[src/rtl/lgdst_spi3w_bridge.sv]
// Oversampling bridge from a 4-wire host SPI port to NUM_SLV 3-wire slaves on one shared SDIO line.
// Decodes the R/W bit of the instruction phase, turns SDIO around for reads and flags protocol errors.
//
// state | meaning
// IDLE  | no chip select active, slaves deselected
// CMD   | instruction phase: counting sclk rises, capturing the R/W bit
// WR    | host owns SDIO, data streamed through for any length
// RD    | SDIO released, slave data returned on spi0_miso
// ERR   | protocol error, slaves deselected until every host CS is high
module lgdst_spi3w_bridge #(
    parameter int NUM_SLV     = 2,
    parameter int CMD_BITS    = 16,
    parameter int RW_BIT_POS  = 0,
    parameter bit RD_POL      = 1'b1,
    parameter int SYNC_STAGES = 2,
    parameter int TO_CYCLES   = 4096
) (
    input  logic               clk,
    input  logic               reset,
    input  logic               spi0_clk,
    input  logic [NUM_SLV-1:0] spi0_cs,
    input  logic               spi0_mosi,
    output logic               spi0_miso,
    output logic               ad_spi_sclk,
    output logic [NUM_SLV-1:0] ad_spi_cs,
    output logic               ad_spi_sdio_o,
    output logic               ad_spi_sdio_oe,
    input  logic               ad_spi_sdio_i,
    output logic               busy,
    output logic               rd_active,
    output logic               xfer_done,
    output logic               err_multi_cs,
    output logic               err_timeout,
    output logic [15:0]        xfer_cnt
);

    localparam int IDX_W = (NUM_SLV > 1) ? $clog2(NUM_SLV) : 1;
    localparam int BIT_W = $clog2(CMD_BITS + 1);
    localparam int WD_W  = $clog2(TO_CYCLES);

    typedef enum logic [2:0] {
        ST_IDLE,
        ST_CMD,
        ST_WR,
        ST_RD,
        ST_ERR
    } state_t;

    state_t state, state_nxt;

    logic [SYNC_STAGES-1:0]              clk_sync;
    logic [SYNC_STAGES-1:0]              mosi_sync;
    logic [SYNC_STAGES-1:0][NUM_SLV-1:0] cs_sync;

    logic               s_clk;
    logic               s_mosi;
    logic [NUM_SLV-1:0] s_cs;
    logic [NUM_SLV-1:0] cs_low;

    logic sclk_q;
    logic mosi_q;
    logic sclk_rise;
    logic sclk_fall;
    logic sclk_edge;

    logic [IDX_W-1:0] sel_idx, idx_nxt, first_idx;
    logic [BIT_W-1:0] bitcnt, bitcnt_nxt;
    logic             rw, rw_nxt;
    logic [WD_W-1:0]  wd_cnt;

    logic               one_low;
    logic               sel_cs_high;
    logic               active;
    logic               active_nxt;
    logic               wd_expired;
    logic               done_nxt;
    logic               multi_nxt;
    logic               to_nxt;
    logic [NUM_SLV-1:0] sel_mask_nxt;

    // Every host input goes through the same depth so their relative timing is kept.
    always_ff @(posedge clk or negedge reset) begin
        if (!reset) begin
            clk_sync  <= '0;
            mosi_sync <= '0;
            cs_sync   <= '1;
        end else begin
            clk_sync  <= {clk_sync[SYNC_STAGES-2:0], spi0_clk};
            mosi_sync <= {mosi_sync[SYNC_STAGES-2:0], spi0_mosi};
            cs_sync   <= {cs_sync[SYNC_STAGES-2:0], spi0_cs};
        end
    end

    assign s_clk  = clk_sync[SYNC_STAGES-1];
    assign s_mosi = mosi_sync[SYNC_STAGES-1];
    assign s_cs   = cs_sync[SYNC_STAGES-1];
    assign cs_low = ~s_cs;

    assign sclk_rise = s_clk & ~sclk_q;
    assign sclk_fall = ~s_clk & sclk_q;
    assign sclk_edge = sclk_rise | sclk_fall;

    assign one_low     = (cs_low != '0) && ((cs_low & (cs_low - NUM_SLV'(1))) == '0);
    assign sel_cs_high = s_cs[sel_idx];
    assign active      = (state == ST_CMD) || (state == ST_WR) || (state == ST_RD);
    assign wd_expired  = active && (wd_cnt == '0) && !sclk_edge;

    always_comb begin
        first_idx = '0;
        for (int i = NUM_SLV - 1; i >= 0; i--) begin
            if (cs_low[i]) first_idx = IDX_W'(i);
        end
    end

    always_comb begin
        state_nxt  = state;
        idx_nxt    = sel_idx;
        bitcnt_nxt = bitcnt;
        rw_nxt     = rw;
        done_nxt   = 1'b0;
        multi_nxt  = 1'b0;
        to_nxt     = 1'b0;
        case (state)
            ST_IDLE: begin
                if (one_low) begin
                    state_nxt  = ST_CMD;
                    idx_nxt    = first_idx;
                    bitcnt_nxt = '0;
                end else if (cs_low != '0) begin
                    state_nxt = ST_ERR;
                    multi_nxt = 1'b1;
                end
            end
            ST_CMD, ST_WR, ST_RD: begin
                // CS release outranks both the watchdog and any sclk edge in the same cycle.
                if (sel_cs_high) begin
                    state_nxt = ST_IDLE;
                    done_nxt  = (bitcnt != '0);
                end else if (wd_expired) begin
                    state_nxt = ST_ERR;
                    to_nxt    = 1'b1;
                end else if (state == ST_CMD) begin
                    if (sclk_rise) begin
                        if (bitcnt == BIT_W'(RW_BIT_POS)) rw_nxt = s_mosi;
                        if (bitcnt != BIT_W'(CMD_BITS)) bitcnt_nxt = bitcnt + BIT_W'(1);
                    end else if (sclk_fall && (bitcnt == BIT_W'(CMD_BITS))) begin
                        state_nxt = (rw == RD_POL) ? ST_RD : ST_WR;
                    end
                end
            end
            ST_ERR: begin
                if (&s_cs) state_nxt = ST_IDLE;
            end
            default: state_nxt = ST_IDLE;
        endcase
    end

    assign active_nxt   = (state_nxt == ST_CMD) || (state_nxt == ST_WR) || (state_nxt == ST_RD);
    assign sel_mask_nxt = NUM_SLV'(1) << idx_nxt;

    always_ff @(posedge clk or negedge reset) begin
        if (!reset) begin
            state          <= ST_IDLE;
            sel_idx        <= '0;
            bitcnt         <= '0;
            rw             <= 1'b0;
            wd_cnt         <= WD_W'(TO_CYCLES - 1);
            sclk_q         <= 1'b0;
            mosi_q         <= 1'b0;
            ad_spi_cs      <= '1;
            ad_spi_sdio_oe <= 1'b0;
            xfer_done      <= 1'b0;
            err_multi_cs   <= 1'b0;
            err_timeout    <= 1'b0;
            xfer_cnt       <= '0;
        end else begin
            state   <= state_nxt;
            sel_idx <= idx_nxt;
            bitcnt  <= bitcnt_nxt;
            rw      <= rw_nxt;
            sclk_q  <= s_clk;
            mosi_q  <= s_mosi;
            // Watchdog: down-counter reloaded on every sclk edge and whenever no transfer is active.
            if (!active || sclk_edge) wd_cnt <= WD_W'(TO_CYCLES - 1);
            else if (wd_cnt != '0)    wd_cnt <= wd_cnt - WD_W'(1);
            ad_spi_cs      <= active_nxt ? (s_cs | ~sel_mask_nxt) : '1;
            ad_spi_sdio_oe <= (state_nxt == ST_CMD) || (state_nxt == ST_WR);
            xfer_done      <= done_nxt;
            err_multi_cs   <= multi_nxt;
            err_timeout    <= to_nxt;
            if (done_nxt) xfer_cnt <= xfer_cnt + 16'd1;
        end
    end

    assign ad_spi_sclk   = sclk_q;
    assign ad_spi_sdio_o = mosi_q;
    assign spi0_miso     = (state == ST_RD) ? ad_spi_sdio_i : 1'b0;
    assign busy          = (state != ST_IDLE);
    assign rd_active     = (state == ST_RD);

endmodule

[config.mk]
export PLATFORM = ihp-sg13g2
export DESIGN_NAME = lgdst_spi3w_bridge
export DESIGN_NICKNAME = d
export VERILOG_FILES = /design/src/rtl/lgdst_spi3w_bridge.sv
export SDC_FILE = /design/constraint.sdc
export NUM_CORES = 1
export LEC_CHECK = 0
export ABC_AREA = 0
export BUFFER_PORTS_ARGS = -buffer_cell sg13g2_buf_2
export CAP_MARGIN = 20
export CORE_AREA = 18 18 96 138
export DETAILED_ROUTE_END_ITERATION = 10
export DIE_AREA = 0 0 114 156
export PLACE_DENSITY = 0.78
export SLEW_MARGIN = 20
export SYNTH_ARGS = -nofsm -noshare
export SYNTH_HDL_FRONTEND = slang
export SYNTH_SLANG_ARGS = --single-unit
[constraint.sdc]
create_clock -name clk -period 1.6 [get_ports clk]
set_input_delay 0.48 -clock clk [delete_from_list [all_inputs] [get_ports clk]]
set_output_delay 0.48 -clock clk [all_outputs]
set_load 0.01 [all_outputs]
==> results of run 1 <==
==> synthesized netlist by cell type (4+ instances only) <==
cell type	count
and2_1	9
xnor2_1	18
a21oi_1	14
nand3_1	22
inv_1	16
nand4_1	9
xor2_1	7
dfrbpq_1	54
nor3_1	8
nand2_1	15
or3_1	4
nor2_1	20
or2_1	4
o21ai_1	10
==> state kept, by name (all words and copies together), names as in the netlist <==
name            cells
xfer_cnt           16
s_cs                2
ad_spi_cs           2
err_multi_cs        1
wd_cnt             12
clk_sync            2
bitcnt              5
ad_spi_sclk         1
ad_spi_sdio_oe      1
err_timeout         1
state               3
ad_spi_sdio_o       1
sel_idx             1
xfer_done           1
rw                  1
cs_sync             2
mosi_sync           2
==> cell type report <==
| type | count | area [um^2] |
|---|---|---|
| Multi-Input combinational cell | 159 | 1642 |
| Sequential cell | 54 | 2645 |
| Fill cell | 514 | 4197 |
| Clock inverter | 2 | 10.89 |
| Timing Repair Buffer | 45 | 391.9 |
| Inverter | 17 | 94.35 |
| Clock buffer | 9 | 130.6 |
==> kinds of logic after synthesis <==
kind of cell,after synthesis,share of synthesized area [%]
xor+xnor,25,8.183
flops,54,59.66
buf+inv,21,3.314
compound gates,25,5.196
simple gates,107,22.79
mux,2,0.8592
==> worst max-delay path: cells and delay by family, from the launching register on <==
kind	cells	cell delay (ns)
and+or+nand+nor	2	0.42
muxes	1	0.25
DFF	1	0.24
buffers and inverters	2	0.22
xor gates and xnor gates	1	0.11
==> power breakdown <==
| group | switching, W | total (W) | internal (W) |
|---|---|---|---|
| clock | 0.000275 | 0.000486 | 0.000211 |
| sequential | 0.0000682 | 0.00204 | 0.00197 |
| combinational | 0.000196 | 0.000338 | 0.000141 |
| total | 0.000540 | 0.00286 | 0.00232 |
==> how the worst max path moves through the flow <==
| stage | start | end | depth (start not counted) |
|---|---|---|---|
| floorplan | sel_idx$_DFF_PN0_ | xfer_cnt[5]$_DFFE_PN0P_ | 7 |
| global placement | sel_idx$_DFF_PN0_ | xfer_cnt[5]$_DFFE_PN0P_ | 6 |
| detailed placement | sel_idx$_DFF_PN0_ | xfer_cnt[15]$_DFFE_PN0P_ | 6 |
| CTS | state[2]$_DFF_PN0_ | spi0_miso | 4 |
| global route | state[2]$_DFF_PN0_ | spi0_miso | 4 |
| finish | sel_idx$_DFF_PN0_ | xfer_cnt[15]$_DFFE_PN0P_ | 6 |
==> metal layers <==
layer | GRT usage [%] | wire (um)
Metal2 | 16.23 | 3894
Metal3 | 7.033 | 2429
Metal4 | 0.6322 | 308
Metal5 | 0 | 0
==> stage by stage <==
stage,setup slack (ns),hold WS (ns),area [um^2],std cells
3_3_place_gp,0.2954,0.1843,4774,275
3_5_place_dp,0.2742,0.1845,4774,275
4_1_cts,0.2202,0.1971,4915,286
6_report,0.2512,0.1971,4915,286
2_1_floorplan,0.4840,0.1836,4434,234
5_1_grt,0.1180,0.2011,4915,286
==> qor.yml, run 1 <==
status: "finished, final reports clean"
relSlewSlack_pct: 87.50
dp.final_hpwl_um: 5116
min_path_type: "flop to flop"
synth_area_per_cell_um2: 18.95
finalPower_w: 0.002863
viasPerCell: 6.143
diodes: 0
cpMaxStageDelayCell: "or3_1"
timing.rr.start: "sel_idx$_DFF_PN0_"
yosysSeqAreaShare_pct: 59.66
hold_buffers: 0
postCtsSetupBuffers: 0
fin_nets: 293
crit_path_end_kind: "flop"
clock.fmax_mhz: 741.4
routabilityCongestion: 0.4750
final_common_cell: "dfrbpq_1"
r2r_slack_ns: 0.25
grtUsageTotal_pct: 5.712
yosysWarnings: 1
cts-root-buf: "buf_4"
reg2reg_depth: 6
cp.required_ns: 1.72
clockBufferDepth: 2
htree_levels: 3
pin_count: 34
max-vdd-ir-drop_mv: 9.000
post-route-drc-count: 0
io_buffers: 33
cts_tree: "built"
ys.flop_type: "dfrbpq_1"
arrival_ns: 1.47
numCtsBuffers: 9
die_x_um: 114
dieArea_mm2: 0.01778
vias: 1757
drv_fanout: 0
fin_worst_skew_ns: 0.004080
crit_path_start_kind: "flop"
fin_crit_sh_pct: 84.30
drv_cap: 0
synth_nets: 241
min-delay-start: "clk_sync[0]$_DFF_PN0_"
die_h_um: 156
final_util_pct: 53.94
grt_setup_unrepaired: "no"
grt_first_pass_wirelength_um: 11070
yosys.area.top_type: "dfrbpq_1"
drt-initial-drc-count: 89
tap_cells: 0
crit_fanout: 8
synth_area_mm2: 0.004434
area_growth_pct: 10.84
tns_ns: 0
drt-total-wl_um: 6631
globalRouteOverflowTotal: 0
whs_endpoint: "clk_sync[1]$_DFF_PN0_"
ys_types: 30
wire_per_inst_um: 23.19
grt_max_degree: 9
synth_top_area_share_pct: 59.66
cellLeakagePower_nw: 282.4
numClockSinks: 54
final_antenna_net_count: 0
synth.area.top_cells: "dfrbpq_1 60%, xnor2_1 5.9%, nand3_1 4.5%"
critPathKind: "flop to flop"
core_mm2: 0.009112
cts.clk_slew.worst_paths_ns: 0.05
synth-seq-cells: 54
slew_violations: 0
cp_cell_sequence: "mux2_2, or3_1, inv_2, buf_1, nand4_1, xnor2_1"
start_util_pct: 48.67
drive_gt1_share_pct: 18.18
r2r-end: "xfer_cnt[15]$_DFFE_PN0P_"
grt_pass1_vias: 1797
clkLatencyLatePin_ns: 0.23
drtPass1Iterations: 4
final-setup-viol-count: 0
final_cell_mix: "54 x dfrbpq_1, 36 x buf_2, 22 x nand3_1, 20 x nor2_1"
final.min_clock_period_ns: 1.349
synth_cells: 234
antenna_found_initial: 0
min_path_cells: 0
critPathMaxStageDelay_ns: 0.27
tightest_slew_ns: 0.3134
cts_resized: 0
power.density_mw_per_mm2: 582.6
hold_viol: 0
row_count: 31
Note: power is estimated with default switching activity, not from simulation.
==> run 2: changes to the inputs <==
PLACE_DENSITY = 0.8   (was 0.78)
clock period = 1.13 ns   (was 1.6 ns; I/O delays follow)
==> run 2 against run 1 <==
Net effect:
- the run now ends with negative setup slack unresolved
- largest power group unchanged
- sequential power increased by 40%
- critical path depth fell by 2
- clock power up 41%
- first-iteration DRC count up 57%
- register-to-register slack lost 0.25 ns
- non-clock buffer count is 53 higher
- flip-flop and latch count did not move
- combinational power grew 110%
- total power grew 49%
- via count increased by 10%
- sequential share of layout area down 5.9 points
==> qor.yml, run 2 (same netlist as run 1, synthesis figures left out) <==
grt_pass1_vias: 2009  # was 1797
final_common_cell: "dfrbpq_1"  # unchanged
diodes: 0  # unchanged
fin_worst_skew_ns: 0.007862  # was 0.004080 ns
cpMaxStageDelayCell: "dfrbpq_1"  # was or3_1
violations: "negative setup slack"
die_x_um: 114  # unchanged
cellLeakagePower_nw: 254.3  # was 282.4 nW
relSlewSlack_pct: 91.00  # was 87.50%
switching_share_pct: 19.54  # was 18.84%
slew_violations: 0  # unchanged
grt_first_pass_wirelength_um: 12100  # was 11070 um
status: "finished, violations left"  # was finished, final reports clean
fin_crit_sh_pct: 105.1
clkLatencyLatePin_ns: 0.24  # was 0.23 ns
critPathMaxStageDelay_ns: 0.18  # was 0.27 ns
dr_wl_metal4_um: 265  # was 308 um
numClockSinks: 54  # unchanged
drive_gt1_share_pct: 28.32  # was 18.18%
drt-total-wl_um: 7557  # was 6631 um
io_buffers: 33  # unchanged
switchingPower_w: 0.0008333  # was 0.0005395 W
vias: 1938  # was 1757
seq_area_mm2: 0.002656  # was 0.002645 mm^2
power.density_mw_per_mm2: 770.2  # was 582.6 mW/mm^2
clockBufferDepth: 2  # unchanged
final.min_clock_period_ns: 1.188
area_growth_pct: 24.88  # was 10.84%
p_comb_share_pct: 17.0  # was 11.8%
fin_nets: 346  # was 293
fin_ws_ns: -0.05809  # was 0.2512 ns
cp.required_ns: 0.79  # was 1.72 ns
dieArea_mm2: 0.01778  # unchanged
multi_input_area_mm2: 0.001736  # was 0.001642 mm^2
crit_path_end_kind: "primary output"  # was flop
pin_count: 34  # unchanged
cts-root-buf: "buf_4"  # unchanged
tightest_slew_ns: 0.2257  # was 0.3134 ns
worst_path_most_repeated_cell: "buf_2"
drv_cap: 0  # unchanged
final_cell_area_mm2: 0.005538  # was 0.004915 mm^2
drt-initial-drc-count: 140  # was 89
grt_max_degree: 9  # unchanged
row_count: 31  # unchanged
dp.final_hpwl_um: 5598  # was 5116 um
critPathKind: "flop to primary output"  # was flop to flop
cp_cell_sequence: "buf_2, buf_1, or3_1, buf_2"  # was mux2_2, or3_1, inv_2, buf_1, nand4_1, xnor2_1
clock.fmax_mhz: 841.7
dpl_cell_area_mm2: 0.005053  # was 0.004774 mm^2
final_cells: 339  # was 286
max-vdd-ir-drop_mv: 6.524  # was 9.000 mV
final_cell_mix: "48 x dfrbpq_1, 46 x buf_1, 44 x buf_2, 22 x nand3_1, 18 x xnor2_1"  # was 54 x dfrbpq_1, 36 x buf_2, 22 x nand3_1, 20 x nor2_1
startpoint: "state[0]$_DFF_PN0_"  # was sel_idx$_DFF_PN0_
crit_path_start_kind: "flop"  # unchanged
final_antenna_net_count: 0  # unchanged
final-setup-viol-count: 4  # was 0
drv_fanout: 0  # unchanged
dpl.cell_count: 307  # was 275
routabilityCongestion: 0.4788  # was 0.4750
top_regs: "xfer_cnt (16), wd_cnt (12), bitcnt (5)"  # unchanged
antenna_found_initial: 0  # unchanged
cts_tree: "built"  # unchanged
drtPass1Iterations: 4  # unchanged
start_util_pct: 48.67  # unchanged
core_mm2: 0.009112  # unchanged
fillers: 477  # was 514
cts.clk_slew.worst_paths_ns: 0.05  # about the same
htree_levels: 3  # unchanged
hold_viol: 0  # unchanged
dr_wl_metal3_um: 2622  # was 2429 um
die_h_um: 156  # unchanged
wl_metal2_um: 4670  # was 3894 um
cell_internal_pwr_w: 0.003431  # was 0.002324 W
grt_setup_unrepaired: "yes"  # was no
tns_ns: -0.1442  # was 0 ns
numCtsBuffers: 9  # unchanged
largest_reg_flops: 16  # unchanged
viasPerCell: 5.717  # was 6.143
largest-register: "xfer_cnt"  # unchanged
grtUsageTotal_pct: 6.191  # was 5.712%
arrival_ns: 0.85  # was 1.47 ns
crit_fanout: 3  # was 8
wire_per_inst_um: 22.29  # was 23.19 um
min_path_type: "input port to flop"  # was flop to flop
clkPwrFrac_pct: 16.0  # was 17.0%
globalRouteOverflowTotal: 0  # unchanged
tap_cells: 0  # unchanged
seq_power_share_pct: 66.9  # was 71.2%
min-delay-start: "spi0_clk"  # was clk_sync[0]$_DFF_PN0_
timing.rr.start: "xfer_cnt[1]$_DFFE_PN0P_"  # was sel_idx$_DFF_PN0_
post-route-drc-count: 0  # unchanged
run 2: cell types whose count changed in the layout (fill, tap and decap cells not counted), sizes merged:
cell / previous run / this run
buf: 54 / 107
run 2: worst max-delay path, delay by kind of cell (launching register included):
family / cells / cell delay (ns)
buf+inv: 3 / 0.25
flops: 1 / 0.18
simple gates: 1 / 0.18
run 2: worst paths after layout:
check,end,slack [ns],cells past startpoint
min in group asynchronous,sel_idx$_DFF_PN0_,0.36,1
max in group asynchronous,wd_cnt[9]$_DFFE_PN1P_,0.47,2
hold / removal,clk_sync[0]$_DFF_PN0_,0.19,1
setup / recovery,busy,-0.06,4
hold reg to reg,s_cs[0]$_DFF_PN1_,0.20,0
setup reg to reg,xfer_cnt[12]$_DFFE_PN0P_,0,6
run 2: power groups by stage:
stage | logic, W | registers [W] | clock network (W)
detailed placement | 0.000607 | 0.00288 | 0
finish | 0.000726 | 0.00285 | 0.000684
global route | 0.000803 | 0.00286 | 0.000758
floorplan | 0.000295 | 0.00291 | 0
CTS | 0.000660 | 0.00285 | 0.000703
global placement | 0.000593 | 0.00288 | 0
run 2: final cells by class:
| class | instances | area share [%] |
|---|---|---|
| clock buffers | 9 | 2.359 |
| clock inverters | 2 | 0.1966 |
| inverters | 17 | 1.802 |
| multi-input cells | 159 | 31.36 |
| flip-flops and latches | 54 | 47.97 |
| repair buffers | 98 | 16.32 |
run 2: through the flow:
step	setup slack (ns)	power (W)	hold WS (ns)	util [%]
after floorplan	0.01397	0.003207	0.1836	-
after global placement	0.02218	0.003470	0.1839	55.46
after detailed placement	-0.02118	0.003488	0.1842	55.46
after CTS	-0.06731	0.004214	0.1785	58.52
after global routing	-0.1451	0.004425	0.1609	60.77
final	-0.05809	0.004265	0.1892	60.77
run 2: layer usage:
layer   share of wire (%)  GRT usage, %
Metal2                 62         17.73
Metal3                 35         7.907
Metal4                3.5        0.1844
Metal5                  0             0
run 2: repair_timing:
item / 4_1_cts / 5_1_grt
hold buffers: 0 / 0
pin swaps: 7 / 37
setup buffers: 9 / 13
resized for setup: 13 / 26
endpoints found under the setup margin: 12 / 35
